--- src/rtl/al_pkg.sv ---
// Shared definitions for the auto-load path: the read-FSM state encoding,
// the PROM frame layout and the constants the sequencer also relies on.
package al_pkg;

  // Read FSM states, also used by the SPI shifter
  typedef enum logic [1:0] {
    RD_IDLE  = 2'd0,
    RD_SETUP = 2'd1,
    RD_SHIFT = 2'd2,
    RD_DONE  = 2'd3
  } rd_state_t;

  localparam int          AL_FRAME_BITS = 40;
  localparam int          AL_DATA_BITS  = 16;
  localparam logic [7:0]  AL_RD_CMD     = 8'h03;
  localparam logic [15:0] AL_HDR_MAGIC  = 16'hDCFB;
  localparam logic [5:0]  AL_LAST_ADDR  = 6'd33;

  // Read frame: opcode, byte address of the word, then 16 dummy bits
  // during which the PROM returns the data.
  function automatic logic [AL_FRAME_BITS-1:0] al_build_frame(
    input logic [7:0]  cmd,
    input logic [15:0] base,
    input logic [5:0]  addr
  );
    logic [15:0] byte_addr;
    byte_addr = base + {9'd0, addr, 1'b0};
    return {cmd, byte_addr, 16'h0000};
  endfunction

endpackage

--- src/rtl/al_spi_shifter.sv ---
// SPI mode-0 master for one PROM read frame: chip-select setup, 40 clocked
// bits with SI changing on SCK falling and SO captured on SCK rising, and a
// one-cycle DONE state in which the captured word is presented.
module al_spi_shifter
  import al_pkg::*;
#(
  parameter int CLK_DIV = 2
) (
  input  logic                     clk,
  input  logic                     rst_n,
  input  logic                     start,
  input  logic [AL_FRAME_BITS-1:0] frame,
  input  logic                     so,
  output logic                     busy,
  output logic                     done,
  output logic                     finish,
  output logic                     cs_b,
  output logic                     sck,
  output logic                     si,
  output logic [AL_DATA_BITS-1:0]  word
);

  localparam int             DW        = $clog2(CLK_DIV) + 1;
  localparam logic [DW-1:0]  DIV_LAST  = DW'(CLK_DIV - 1);
  localparam logic [5:0]     BIT_LAST  = 6'(AL_FRAME_BITS - 1);
  // Index of the last command/address bit; data bits follow it
  localparam logic [5:0]     CAP_PREV  = 6'(AL_FRAME_BITS - AL_DATA_BITS - 1);

  rd_state_t                state_reg, state_next;
  logic [DW-1:0]            div_cnt_reg;
  logic [5:0]               bit_cnt_reg;
  logic                     sck_reg;
  logic [AL_FRAME_BITS-1:0] frame_reg;
  logic [AL_DATA_BITS-1:0]  cap_reg;
  logic [AL_DATA_BITS-1:0]  word_reg;
  logic                     div_end;

  assign div_end = (div_cnt_reg == DIV_LAST);
  // End of the low half of the final bit
  assign finish  = (state_reg == RD_SHIFT) && div_end && !sck_reg &&
                   (bit_cnt_reg == BIT_LAST);

  // State register
  always_ff @(posedge clk or negedge rst_n) begin
    if (!rst_n) state_reg <= RD_IDLE;
    else        state_reg <= state_next;
  end

  // Next-state logic
  always_comb begin
    state_next = state_reg;
    case (state_reg)
      RD_IDLE:  if (start)   state_next = RD_SETUP;
      RD_SETUP: if (div_end) state_next = RD_SHIFT;
      RD_SHIFT: if (finish)  state_next = RD_DONE;
      RD_DONE:               state_next = RD_IDLE;
      default:               state_next = RD_IDLE;
    endcase
  end

  // Divider, bit counter, SCK phase, frame shift and SO capture
  always_ff @(posedge clk or negedge rst_n) begin
    if (!rst_n) begin
      div_cnt_reg <= '0;
      bit_cnt_reg <= '0;
      sck_reg     <= 1'b0;
      frame_reg   <= '0;
      cap_reg     <= '0;
      word_reg    <= '0;
    end else begin
      case (state_reg)
        RD_IDLE: begin
          if (start) begin
            frame_reg   <= frame;
            div_cnt_reg <= '0;
            bit_cnt_reg <= '0;
            sck_reg     <= 1'b0;
          end
        end
        RD_SETUP: begin
          if (div_end) begin
            div_cnt_reg <= '0;
            sck_reg     <= 1'b1;
          end else begin
            div_cnt_reg <= div_cnt_reg + 1'b1;
          end
        end
        RD_SHIFT: begin
          if (!div_end) begin
            div_cnt_reg <= div_cnt_reg + 1'b1;
          end else begin
            div_cnt_reg <= '0;
            if (sck_reg) begin
              // Falling edge: present the next frame bit
              sck_reg   <= 1'b0;
              frame_reg <= {frame_reg[AL_FRAME_BITS-2:0], 1'b0};
            end else if (bit_cnt_reg == BIT_LAST) begin
              word_reg <= cap_reg;
            end else begin
              // Rising edge of the next bit; the PROM drives data bits
              // from the falling edge that ended the address field
              bit_cnt_reg <= bit_cnt_reg + 6'd1;
              sck_reg     <= 1'b1;
              if (bit_cnt_reg >= CAP_PREV)
                cap_reg <= {cap_reg[AL_DATA_BITS-2:0], so};
            end
          end
        end
        default: ;
      endcase
    end
  end

  // Outputs decoded from state and registered phase
  always_comb begin
    busy = (state_reg != RD_IDLE);
    done = (state_reg == RD_DONE);
    cs_b = !((state_reg == RD_SETUP) || (state_reg == RD_SHIFT));
    sck  = (state_reg == RD_SHIFT) && sck_reg;
    si   = ((state_reg == RD_SETUP) || (state_reg == RD_SHIFT)) ?
           frame_reg[AL_FRAME_BITS-1] : 1'b0;
  end

  assign word = word_reg;

endmodule

--- src/rtl/al_prom_reader.sv ---
// Auto-load execution stage: owns the word address counter, runs one PROM
// word read per EXECUTE pulse, strobes the word into the constants bank and
// maintains the sticky AL_DONE / HDR_ERR flags the sequencer polls.
module al_prom_reader
  import al_pkg::*;
#(
  parameter int          CLK_DIV   = 2,
  parameter logic [5:0]  LAST_ADDR = AL_LAST_ADDR,
  parameter logic [15:0] BASE_ADDR = 16'h0000,
  parameter logic [15:0] HDR_MAGIC = AL_HDR_MAGIC,
  parameter logic [7:0]  RD_CMD    = AL_RD_CMD
) (
  input  logic        CLK,
  input  logic        RST_B,
  input  logic        RST_ADDR,
  input  logic        INC,
  input  logic        EXECUTE,
  input  logic        CLR_AL_DONE,
  output logic [5:0]  ADDR,
  output logic        BUSY,
  output logic        AL_DONE,
  output logic        HDR_ERR,
  output logic [15:0] DOUT,
  output logic [5:0]  WADDR,
  output logic        WE,
  output logic        PROM_CS_B,
  output logic        PROM_SCK,
  output logic        PROM_SI,
  input  logic        PROM_SO
);

  logic [5:0]  addr_reg;
  logic [5:0]  addr_lat_reg;
  logic [5:0]  waddr_reg;
  logic        al_done_reg;
  logic        hdr_err_reg;
  logic        busy;
  logic        done;
  logic        finish;
  logic        start;
  logic        hdr_set;
  logic        last_set;
  logic [15:0] word;

  // A read starts only from idle; EXECUTE during a read is dropped
  assign start    = EXECUTE && !busy;
  assign hdr_set  = done && (addr_lat_reg == 6'd0) && (word != HDR_MAGIC);
  assign last_set = done && (addr_lat_reg == LAST_ADDR);

  // Address counter: clear wins over increment, wraps modulo 64
  always_ff @(posedge CLK or negedge RST_B) begin
    if (!RST_B)        addr_reg <= '0;
    else if (RST_ADDR) addr_reg <= '0;
    else if (INC)      addr_reg <= addr_reg + 6'd1;
  end

  // Read address is frozen at start; WADDR follows it when DOUT updates
  always_ff @(posedge CLK or negedge RST_B) begin
    if (!RST_B) begin
      addr_lat_reg <= '0;
      waddr_reg    <= '0;
    end else begin
      if (start)  addr_lat_reg <= addr_reg;
      if (finish) waddr_reg    <= addr_lat_reg;
    end
  end

  // Sticky flags, set on leaving DONE; a set beats a same-cycle clear
  always_ff @(posedge CLK or negedge RST_B) begin
    if (!RST_B) begin
      al_done_reg <= 1'b0;
      hdr_err_reg <= 1'b0;
    end else begin
      if (hdr_set)          hdr_err_reg <= 1'b1;
      else if (CLR_AL_DONE) hdr_err_reg <= 1'b0;
      if (hdr_set || last_set) al_done_reg <= 1'b1;
      else if (CLR_AL_DONE)    al_done_reg <= 1'b0;
    end
  end

  al_spi_shifter #(
    .CLK_DIV (CLK_DIV)
  ) u_shifter (
    .clk    (CLK),
    .rst_n  (RST_B),
    .start  (start),
    .frame  (al_build_frame(RD_CMD, BASE_ADDR, addr_reg)),
    .so     (PROM_SO),
    .busy   (busy),
    .done   (done),
    .finish (finish),
    .cs_b   (PROM_CS_B),
    .sck    (PROM_SCK),
    .si     (PROM_SI),
    .word   (word)
  );

  assign ADDR    = addr_reg;
  assign BUSY    = busy;
  assign WE      = done;
  assign WADDR   = waddr_reg;
  assign DOUT    = word;
  assign AL_DONE = al_done_reg;
  assign HDR_ERR = hdr_err_reg;

endmodule

--- config.mk ---
export PLATFORM = asap7
export DESIGN_NAME = al_prom_reader
export DESIGN_NICKNAME = d
export VERILOG_FILES = /design/src/rtl/al_pkg.sv /design/src/rtl/al_spi_shifter.sv /design/src/rtl/al_prom_reader.sv
export SDC_FILE = /design/constraint.sdc
export NUM_CORES = 1
export LEC_CHECK = 0
export BUFFER_PORTS_ARGS = -buffer_cell BUFx2_ASAP7_75t_R
export CORE_ASPECT_RATIO = 1.75
export CORE_MARGIN = 2
export CORE_UTILIZATION = 50
export CORNER = TC
export DETAILED_ROUTE_END_ITERATION = 12
export GPL_ROUTABILITY_DRIVEN = 0
export PLACE_DENSITY_LB_ADDON = 0.15
export SYNTH_ARGS = -nofsm -noshare
export SYNTH_HDL_FRONTEND = slang
export SYNTH_SLANG_ARGS = --single-unit
--- constraint.sdc ---
# times in ps, capacitances in fF
create_clock -name CLK -period 347 [get_ports CLK]
set_input_delay 17.35 -clock CLK [delete_from_list [all_inputs] [get_ports CLK]]
set_output_delay 17.35 -clock CLK [all_outputs]
set_load 3 [all_outputs]
After elaboration in Yosys (flattened, before gate mapping)
Cells that the tools add are included.

$lt $le $gt $ge: 1. Reduce and logical (&&, ||, !) cells: 30. $add $sub $neg: 3. Multiplexer cells: 28. Bitwise gates (word level): 2. Eq/ne operators: 14.

Operators by type and width (count): 40-bit 2-to-1 mux (3); 40-bit one-hot mux with 2 select lines (1); 6-bit 2-to-1 mux (6); 16-bit != test (second input constant) (1); 6-bit by 1-bit adder with 6-bit output (second input constant) (2); 6-bit == test (second input constant) (2); 6-bit one-hot mux with 2 select lines (1); 4-bit AND reduction (3); 2-bit nonzero test (6); 2-bit 2-to-1 mux (5); 5-bit AND reduction (2); 1-bit 2-to-1 mux (9); 1-bit logical AND (8); 2-bit != test (second input constant) (4); 2-bit one-hot mux with 4 select lines (1); 6-bit by 5-bit >= comparator with 1-bit output (second input constant) (1); 6-bit logical NOT (1); 2-bit by 1-bit != test with 1-bit output (second input constant) (3); 2-bit by 1-bit == test with 1-bit output (second input constant) (2); 2-bit == test (second input constant) (2); 2-bit one-hot mux with 2 select lines (1); 1-bit logical NOT (3); 1-bit one-hot mux with 3 select lines (1); 3-bit AND reduction (1); 7 further kinds (9).

Bits of input ports: 7. Output and inout port bits: 35. Register bits: 103. Word-level logic and storage cells: 90.

Depth between registers and ports, before layout
Gate-level depths: netlist (run 1).

Depth in word-level cells: 6. Mapped depth: 8. Gate-level depth less buffers: 5.

Hierarchy
A second synthesis (run 1) with hierarchy kept.

Cells, all modules: 480. Area, all modules: 75.320 um^2.

Modules (own cells, without submodules): al_spi_shifter (area each 60.944 um^2, cells an instance 381, instances 1, sequential area each 31.464 um^2); al_prom_reader (area each 14.376 um^2, cells an instance 99, instances 1, sequential area each 7.582 um^2).

Least setup slack after synthesis (run 1)
No wires, ideal clock.

Path type: reg-to-reg. From: register u_shifter.bit_cnt_reg[0]. To: register u_shifter.cap_reg[12]. Arrival time: 250.7 ps. Path slack: 71.8 ps. Required time: 322.5 ps. Cell stages (with the launch flop): 7. Cells stage by stage: DFFASRHQNx1 > OR3x1 > OR4x1 > AND3x2 > BUFx3 > AND2x2 > AOI21x1.

Cells in the longest elaborated chain, start to end: 3. Elaborated cells between the ends (all ways): 4.

RTL lines: start: declaration (RTL line al_spi_shifter.sv:31) `logic [5:0] bit_cnt_reg;`; start signal: assignment (RTL line al_spi_shifter.sv:102) `bit_cnt_reg <= bit_cnt_reg + 6'd1;`; parallel branches: the longest is 2 deep, another holds 6-bit by 5-bit >= comparator with 1-bit output; 5-bit AND reduction (no line) *; end signal: assignment (RTL line al_spi_shifter.sv:105) `cap_reg <= {cap_reg[AL_DATA_BITS-2:0], so};`; end: declaration (RTL line al_spi_shifter.sv:34) `logic [AL_DATA_BITS-1:0] cap_reg;`.

Every way passes the cells marked *. A chain may end at the register's enable or synchronous reset.

Worst setup path after layout (run 1)
From: register u_shifter.state_reg[1]. To: register waddr_reg[1], in the netlist WADDR[1].

Cells in the longest elaborated chain, start to end: 4.

RTL lines: start: declaration (RTL line al_spi_shifter.sv:29) `rd_state_t state_reg, state_next;`; start signal: assignment (RTL line al_spi_shifter.sv:46) `else state_reg <= state_next;`; 2-bit == test (RTL line al_spi_shifter.sv:40) `assign finish = (state_reg == RD_SHIFT) && div_end && !sck_reg &&`; 1-bit logical AND (3 in series) (RTL line al_spi_shifter.sv:40); end signal: assignment (RTL line al_prom_reader.sv:64) `if (finish) waddr_reg <= addr_lat_reg;`; end: declaration (RTL line al_prom_reader.sv:34) `logic [5:0] waddr_reg;`.

Every way passes these cells.

==> impl_results.md, run 1 <==
- Status: finished, final reports clean
- Final wirelength: 994 um
- First-pass GRT wire length: 1659 um
- Critical path class: reg2reg
- Min-delay worst type: in2reg
- Final worst path period need: 316.4 ps
- Maximum clock frequency: 3160 MHz
- Static leakage: 49.55 nW
- Pre-antenna DRT Iters: 3
- CTS Hold Bufs: 11
- Vias in the first global route: 3450
- Routed WL per cell: 1.638 um
- Critical Path End Type: register
- FF-to-FF path depth: 5
- Total track usage: 5.552%
- Netlist Area Pre-Place: 59.38 um2
- Vias per std cell: 5.937
- Worst min-delay path endpoint: u_shifter.cap_reg[0]
- Largest net degree at the start of global routing: 60
- Crit Reg-Reg Startpoint: u_shifter.state_reg[1]
- Hold Fails Final Rpt: 0
- CTS tree: done
- Synth top area share: 54.90%
- Pwr per Cell Area: 10010 nW/um2
- Final setup fails: 0
- Setup bufs post-CTS: 0
- Die W: 12.24 um
- Crit path launch type: register
- I/O Pins: 42
- #FFs+latches synth: 86
- Synthesis-to-layout area growth: 18.22%
- Netlist cell types: 36
- Worst EP arrival: 365 ps
- Overflow after GRT: 0
- Clk_skew: 4.691 ps
- Synth warnings: 1
- Slowest stage delay, CP: 100 ps
- # clock sinks: 86
- Initial DRC count: 120
- Seq/Total Area, Yosys: 54.90%
- Ratio of cells with drive above 1 in the final layout: 31.21%
- CP max-delay cell: DFFASRHQNx1
- Avg Synthesized Cell Area: 0.1645 um2
- Detail Route Antenna Nets: 0
- Row count: 52
- # port buffers: 41
- Chip height: 18.42 um
- Most common cell on crit path: AND5x2
- Worst-path clk slew: 26 ps
- Die area: 225.4 um2
- Setup TNS Final: 0 ps
- Max-cap violations: 0
- Cts repair resizes: 0
- Period utilization: 91.19%
- Worst Path Required: 395 ps
- Reg2reg setup slack: 31 ps
- HPWL Detailed: 759.7 um
- RSZ-0062 raised after global routing: no
- Largest cells by area after synthesis: DFFASRHQNx1, OA21x2, NAND2x1, AND2x2, OAI22x1
- Clock Path Buffers: 2
- Initial Util: 51.87%
- DR DRC count: 0
- Total Power: 0.7027 mW
- Hold_sp: PROM_SO
- Post-synth top area cell: DFFASRHQNx1
- Core Area: 114.5 um2
- Fin nets: 505
- Ant. Diodes: 0
- CP Max Fanout: 36
- Fin cells: 607
- Placed cells: 580
- Critical Path, Cell by Cell: INVx4, AND5x2, AND5x2, BUFx6f, OA21x2
- Worst vdd ir: 3.027 mV
- Worst rel slew slack: 61.42%
- Most frequent cells in the layout: DFFASRHQNx1, TIEHIx1, BUFx2
- CTS Buf Count: 9
- Main synth FF type: DFFASRHQNx1
- Worst-Skew Late Latency: 64 ps
- Worst-Margin Slew: 123.5 ps
- Hold Crit Depth: 4
- Root Driver: BUFx4
- Asr flop ratio synth: 100.0%
- Synth Instances: 361
- Fin. max-slew vios: 0
- Critical R2R Capture: WADDR[1]
- Vias: 3604
- Max FFs per register: 23
- CTS H-tree lvls: 3
- Fill cell count: 633
[worst max path at each step]
stage                                   startpoint                    end  depth (start not counted)
after global placement      u_shifter.state_reg[1]               WADDR[1]                          5
after detailed placement    u_shifter.state_reg[1]               WADDR[3]                          5
final                       u_shifter.state_reg[1]               WADDR[1]                          5
after floorplan           u_shifter.bit_cnt_reg[0]  u_shifter.cap_reg[12]                          6
after CTS                   u_shifter.state_reg[1]               WADDR[1]                          5
after global routing        u_shifter.state_reg[1]               WADDR[5]                          5
[layer usage]
layer | global-route usage (%) | routed length (um)
M2 | 10.74 | 347
M3 | 12.67 | 565
M4 | 1.462 | 54
M5 | 1.871 | 26
M6 | 0 | 0
M7 | 0 | 0
[cell usage after synthesis, types with 5 or more instances]
cell type	count
AND2x2	28
AND3x1	11
AO21x1	13
AOI21x1	16
BUFx3	5
BUFx6f	6
DFFASRHQNx1	86
INVx1	50
NAND2x1	33
NOR2x1	5
OA21x2	34
OAI22x1	16
OR3x1	5
OR4x1	7
XNOR2x2	5
[cell type report]
cell class                 count  area (um2)  area share [%]
tap                          104       3.033           4.320
timing repair buffer          59       4.578           6.521
multi-input combinational    205       22.07           31.44
clock inverter                 3      0.2770          0.3946
inverter                      51       2.274           3.240
tie                           86       3.762           5.358
clock buffer                  13       1.604           2.285
sequential                    86       32.60           46.44
[logic make-up (layout without fill, tap and decap cells)]
group / Yosys count / count (layout) / share of synthesized area [%]
AND/OR/NAND/NOR: 103 / 103 / 16.52
AO/OA/AOI/OAI: 97 / 97 / 19.30
flip-flops: 86 / 86 / 54.90
buffers and inverters: 69 / 126 / 7.857
XOR/XNOR: 5 / 5 / 1.350
other: 1 / 86 / 0.07366
[where the power goes]
part	switching [mW]	internal [mW]	total (mW)
Sequential	0.0454	0.239	0.284
Combinational	0.126	0.102	0.228
Clock	0.100	0.0901	0.190
[through the flow]
step                hold WS (ps)  worst slack (ps)  cell area (um2)  util (%)
floorplan                 -3.813             71.78            63.10         -
global placement           40.15             43.98            67.52     58.98
detailed placement         40.31             39.24            67.52     58.98
CTS                        3.207             34.92            70.20     61.32
global route               2.175             22.33            70.20     61.32
finish                     6.054             30.57            70.20     61.32
[worst max-delay path: cells and delay by family, from the launching register on]
family / cells / cell delay, ps
and+or+nand+nor: 2 / 94
buffers and inverters: 2 / 59
AOI/OAI and AO/OA: 1 / 34
DFF: 1 / 100
No activity file was read; power rests on OpenSTA's default activity.
==> inputs of run 2 (changes only) <==
--- a/config.mk
+++ b/config.mk
@@ -7,9 +7,9 @@
 export LEC_CHECK = 0
 export BUFFER_PORTS_ARGS = -buffer_cell BUFx2_ASAP7_75t_R
 export CORE_ASPECT_RATIO = 1.75
-export CORE_MARGIN = 2
 export CORE_UTILIZATION = 50
 export CORNER = TC
+export CTS_BUF_LIST = BUFx8_ASAP7_75t_R
 export DETAILED_ROUTE_END_ITERATION = 12
 export GPL_ROUTABILITY_DRIVEN = 0
 export PLACE_DENSITY_LB_ADDON = 0.15
==> run 2 against run 1 <==
Clock power up 11%. Utilization shrank 1.6 points. Clock-buffer cell count is 2 lower. First-iteration DRC count shrank 36%. Cell count shrank 0.82%. Maximum frequency grew 1.0%. Largest power group unchanged.
==> impl_results.md, run 2 (synthesized netlist as in run 1, its figures left out) <==
- Status: finished, final reports clean
- Clk_skew: 3.686 ps (-1.006 ps)
- Max-cap violations: 0 (unchanged)
- Synthesis-to-layout area growth: 18.12% (about the same)
- Max FFs per register: 23 (unchanged)
- Chip height: 16.42 um (-11%)
- Crit path buf inv count: 2 (unchanged)
- Setup bufs post-CTS: 0 (unchanged)
- Hold_ws: 0.06307 ps (-5.991 ps)
- Worst Path Required: 379 ps (-16 ps)
- Total track usage: 7.529% (+2.0 points)
- Worst-path clk slew: 18 ps (-9 ps)
- Ratio of cells with drive above 1 in the final layout: 30.04% (-1.2 points)
- Die area: 168.1 um2 (-25%)
- Fin. max-slew vios: 0 (unchanged)
- CTS Buf Count: 9 (unchanged)
- Row count: 53 (+1.9%)
- Vias per std cell: 5.937 (about the same)
- Setup TNS Final: 0 ps (unchanged)
- Slowest stage delay, CP: 89 ps (-10 ps)
- Top delay family on crit path: simple AND/OR/NAND/NOR gates
- Fin nets: 499 (-1.2%)
- Min-delay worst type: in2async
- CP Max Fanout: 17 (-53%)
- RSZ-0062 raised after global routing: no
- Worst rel slew slack: 59.28% (-2.1 points)
- Critical path class: reg2reg
- Fill cell count: 667 (+5.4%)
- Initial Util: 50.56% (-1.3 points)
- CP max-delay cell: DFFASRHQNx1
- Worst-Skew Late Latency: 54 ps (-11 ps)
- First-pass GRT wire length: 1597 um (-3.7%)
- Die W: 10.24 um (-16%)
- I/O Pins: 42 (unchanged)
- Worst vdd ir: 3.224 mV (+6.5%)
- Reg2reg setup slack: 34 ps (+3 ps)
- Critical Path End Type: register
- Crit Reg-Reg Startpoint: u_shifter.state_reg[0]
- CTS tree: done
- # clock sinks: 86 (unchanged)
- Hold Fails Final Rpt: 0 (unchanged)
- Core Area: 117.5 um2 (+2.6%)
- Largest net degree at the start of global routing: 63 (+5.0%)
- Ant. Diodes: 0 (unchanged)
- Critical Path Start: u_shifter.state_reg[0]
- Final wirelength: 958 um (-3.6%)
- CTS H-tree lvls: 3 (unchanged)
- DR DRC count: 0 (unchanged)
- Overflow after GRT: 0 (unchanged)
- HPWL Detailed: 718.5 um (-5.4%)
- Final setup fails: 0 (unchanged)
- Root Driver: BUFx8
- Detail Route Antenna Nets: 0 (unchanged)
- Worst-Margin Slew: 130.3 ps (+6.835 ps)
- Vias: 3574 (-0.83%)
- Maximum clock frequency: 3193 MHz (+1.0%)
- Most frequent cells in the layout: DFFASRHQNx1, TIEHIx1, INVx1
- Period utilization: 90.25% (-0.94 points)
- Total Power: 0.7224 mW (+2.8%)
- Vias in the first global route: 3479 (+0.84%)
- Crit path launch type: register
- Worst EP arrival: 345 ps (-20 ps)
- Final worst path period need: 313.2 ps (-3.277 ps)
- Routed WL per cell: 1.591 um (-2.8%)
- Pre-antenna DRT Iters: 2 (-1)
- Pwr per Cell Area: 10300 nW/um2 (+2.9%)
- Clock Path Buffers: 2 (unchanged)
- Initial DRC count: 77 (-36%)
- Static leakage: 49.65 nW (+0.21%)
- # port buffers: 41 (unchanged)
- Critical Path, Cell by Cell: INVx1, OR4x1, AND2x2, OR3x1, BUFx3, OAI22x1
## run 2: changes by cell type in the layout (fill, tap and decap cells not counted), sizes merged
| cell | previous run | this run |
|---|---|---|
| INV | 54 | 55 |
| BUF | 72 | 64 |
## run 2: power breakdown
part	internal [mW]	total (mW)	switching, mW
clock	0.112	0.210	0.0985
combinational	0.101	0.224	0.123
sequential	0.240	0.288	0.0475
total	0.453	0.722	0.269
## run 2: final timing paths
check | cells after the start | to
hold / removal | 3 | HDR_ERR
setup reg to reg | 6 | u_shifter.frame_reg[34]
max in group asynchronous | 3 | u_shifter.state_reg[0]
min in group CLK | 3 | ADDR[1]
hold reg to reg | 1 | u_shifter.frame_reg[35]
setup / recovery | 6 | u_shifter.frame_reg[34]
## run 2: cell type report
class,instances,area (um2),area share (%)
Sequential cell,86,32.60,46.48
Tap cell,106,3.091,4.407
Clock buffer,11,1.925,2.744
Inverter,51,2.274,3.243
Tie cell,86,3.762,5.363
Clock inverter,4,0.2770,0.3949
Timing Repair Buffer,53,4.141,5.903
Multi-Input combinational cell,205,22.07,31.47
## run 2: worst register-to-register path: stages (launching register included)
cell and delay, ps:
DFFASRHQNx1 89, INVx1 28, OR4x1 52, AND2x2 31, OR3x1 30, BUFx3 38, OAI22x1 24
## run 2: repair_timing
item,4_1_cts,5_1_grt
hold buffers,5,0
hold endpoints to repair,33,0
resized for setup,0,0
## run 2: per-stage QoR
step / area (um2) / worst slack [ps] / instances / util [%]
final: 70.14 / 33.84 / 602 / 59.72
after global routing: 70.14 / 23.91 / 602 / 59.72
after CTS: 70.14 / 37.08 / 602 / 59.72
after detailed placement: 67.58 / 38.01 / 582 / 57.53
after global placement: 67.58 / 43.20 / 582 / 57.53
after floorplan: 63.10 / 71.78 / 446 / -
## run 2: metal layers
metal  track usage, %  vias up  wire length [um]
M6                  0        0                 0
M7                  0        -                 0
M5              2.799        0                29
M4              1.976       31                58
M2              15.10     2032               321
M3              16.77      141               548
M1                  -     1370                 -
==> inputs of run 3 (changes only) <==
--- a/config.mk
+++ b/config.mk
@@ -6,7 +6,7 @@
 export NUM_CORES = 1
 export LEC_CHECK = 0
 export BUFFER_PORTS_ARGS = -buffer_cell BUFx2_ASAP7_75t_R
-export CORE_ASPECT_RATIO = 1.75
+export CORE_ASPECT_RATIO = 1.5
 export CORE_UTILIZATION = 50
 export CORNER = TC
 export CTS_BUF_LIST = BUFx8_ASAP7_75t_R
==> constraint.sdc (replaced) <==
# times in ps, capacitances in fF
create_clock -name CLK -period 347 [get_ports CLK]
set_input_delay 0 -clock CLK [delete_from_list [all_inputs] [get_ports CLK]]
set_output_delay 0 -clock CLK [all_outputs]
set_load 3 [all_outputs]
==> run 3 against run 2 <==
Maximum frequency shrank 1.4%. Worst setup slack worse by 4.3 ps. Utilization increased by 0.42 points. Via count up 2.3%. First-iteration DRC count shrank 2.6%. Flip-flop and latch count unchanged. Combinational power is 2% higher. Total power decreased by 1.4%. Clock power shrank 5%. Clock skew up 0.17 ps. Sequential power barely moved. Largest power group unchanged.
==> impl_results.md, run 3 (synthesized netlist as in run 1, its figures left out) <==
- Status: finished, final reports clean
- Vias per std cell: 6.051 (+1.9%)
- Ratio of cells with drive above 1 in the final layout: 31.42% (+1.4 points)
- Worst rel slew slack: 65.93% (+6.6 points)
- Internal Pwr Total: 0.4378 mW (-3.4%)
- Static leakage: 50.28 nW (+1.3%)
- Critical Path, Cell by Cell: INVx1, OR4x1, AND2x2, OR3x1, BUFx3, OAI22x1
- Pwr per Cell Area: 10110 nW/um2 (-1.8%)
- CTS Buf Count: 9 (unchanged)
- Die area: 167.3 um2 (-0.49%)
- Crit path launch type: register
- Final worst path period need: 317.5 ps (+4.321 ps)
- Clock network power share: 28.0% (-1.1 points)
- Final worst slack: 29.52 ps (-4.321 ps)
- Min-delay worst type: in2async
- Routed WL per cell: 1.603 um (+0.71%)
- # port buffers: 41 (unchanged)
- Fin. max-slew vios: 0 (unchanged)
- Final wirelength: 968 um (+1.0%)
- Final setup fails: 0 (unchanged)
- Vias: 3655 (+2.3%)
- Top delay family on crit path: simple AND/OR/NAND/NOR gates
- Critical Path End Type: register
- Detail Route Antenna Nets: 0 (unchanged)
- Core Area: 117.2 um2 (-0.25%)
- Vias in the first global route: 3568 (+2.6%)
- Clock Path Buffers: 2 (unchanged)
- Worst slack, placed: 33.36 ps (-4.656 ps)
- Critical path class: reg2reg
- P_sw: 0.2745 mW (+2.0%)
- M4 WL: 54 um (-6.9%)
- Setup TNS Final: 0 ps (unchanged)
- Fill cell count: 630 (-5.5%)
- Post-Place Cell Area: 67.52 um2 (about the same)
- CP max-delay cell: DFFASRHQNx1
- Max-cap violations: 0 (unchanged)
- RSZ-0062 raised after global routing: no
- Switch share: 38.53% (+1.3 points)
- Initial DRC count: 75 (-2.6%)
- Cts repair resizes: 0 (unchanged)
- Overflow after GRT: 0 (unchanged)
- Largest net degree at the start of global routing: 63 (unchanged)
- Clk_skew: 3.851 ps (+0.1657 ps)
- HPWL Detailed: 711.9 um (-0.92%)
- Most frequent cells in the layout: DFFASRHQNx1, TIEHIx1, BUFx2
- Total track usage: 7.513% (-0.016 points)
- Root Driver: BUFx8
- CTS H-tree lvls: 3 (unchanged)
- Fin nets: 508 (+1.8%)
- # clock sinks: 86 (unchanged)
- Slowest stage delay, CP: 94 ps (+5 ps)
- Crit path buf inv count: 2 (unchanged)
- Comb power frac: 31.9% (+0.8 points)
- Ant. Diodes: 0 (unchanged)
- DR DRC count: 0 (unchanged)
- Fin area: 70.47 um2 (+0.46%)
- Row count: 49 (-7.5%)
- CP Max Fanout: 17 (unchanged)
- Pre-antenna DRT Iters: 2 (unchanged)
- Reg power frac: 40.1% (+0.3 points)
- Worst-Margin Slew: 109.0 ps (-21.27 ps)
- Die W: 10.90 um (+6.4%)
- Hold Fails Final Rpt: 0 (unchanged)
- Worst Path Required: 380 ps (about the same)
- First-pass GRT wire length: 1619 um (+1.4%)
- Period utilization: 91.49% (+1.2 points)
- Maximum clock frequency: 3150 MHz (-1.4%)
- Routed length on M3: 539 um (-1.6%)
- Synthesis-to-layout area growth: 18.66%
- Worst vdd ir: 3.059 mV (-5.1%)
- Total Power: 0.7123 mW (-1.4%)
- Worst-Skew Late Latency: 55 ps (about the same)
- Routed length on M2: 344 um (+7.2%)
- Worst-path clk slew: 17 ps (about the same)
- I/O Pins: 42 (unchanged)
- CTS tree: done
- Max FFs per register: 23 (unchanged)
- Chip height: 15.35 um (-6.5%)
- Worst EP arrival: 351 ps (+6 ps)
- Initial Util: 50.68% (+0.13 points)
## run 3: changes by cell type in the layout (fill, tap and decap cells not counted), sizes merged
cell | before | now
BUF | 64 | 71
INV | 55 | 58
## run 3: worst register-to-register path: cells and delay by family, from the launching register on
kind                   cells  stage delay, ps
flip-flops                 1              94
buffers and inverters      2              67
AO/OA/AOI/OAI              1              26
AND/OR/NAND/NOR            3             110
## run 3: stage by stage
| step | std cells | hold WS [ps] | util [%] |
|---|---|---|---|
| final | 604 | 1.492 | 60.14 |
| after global routing | 604 | 0.8257 | 60.14 |
| after CTS | 603 | 0.1925 | 60.08 |
| after detailed placement | 576 | 21.94 | 57.63 |
| after global placement | 576 | 20.84 | 57.63 |
| after floorplan | 446 | -21.16 | - |
## run 3: what timing repair did
| item | in CTS | in global routing |
|---|---|---|
| setup endpoints to repair | 0 | 0 |
| endpoints found under the hold margin | 34 | 1 |
| setup buffers | 0 | 0 |
| hold buffers | 11 | 1 |
## run 3: area by class of cell
cell class              instances  area (um2)  area share (%)
repair buffers                 62       4.826           6.849
clock inverters                 7      0.4957          0.7035
inverters                      51       2.274           3.228
flip-flops and latches         86       32.60           46.27
clock buffers                   9       1.575           2.235
well taps                      98       2.858           4.055
tie cells                      86       3.762           5.338
multi-input cells             205       22.07           31.33
## run 3: worst paths after layout
path / startpoint / end / slack [ps] / cells after the start
max: u_shifter.state_reg[0] / u_shifter.frame_reg[37] / 30 / 6
min: RST_B / u_shifter.word[14] / 1 / 4
max reg2reg: u_shifter.state_reg[0] / u_shifter.frame_reg[37] / 30 / 6
min reg2reg: u_shifter.frame_reg[23] / u_shifter.frame_reg[24] / 57 / 1
max in group asynchronous: RST_B / addr_lat_reg[5] / 305 / 4
min in group CLK: INC / ADDR[1] / 3 / 4
## run 3: layer usage
layer	global-route usage (%)	vias up	share of wire (%)
M7	0	-	0
M6	0	0	0
M5	2.657	0	3.1
M4	1.870	35	5.6
M3	17.12	146	56
M2	14.75	2085	36
M1	-	1389	-
## run 3: power by group through the flow
stage          Combinational (mW)  Clock [mW]  Sequential (mW)
6_report                    0.228       0.199            0.285
5_1_grt                     0.239       0.211            0.288
4_1_cts                     0.228       0.203            0.286
3_5_place_dp                0.226           0            0.290
3_3_place_gp                0.223           0            0.289
2_1_floorplan               0.209           0            0.281
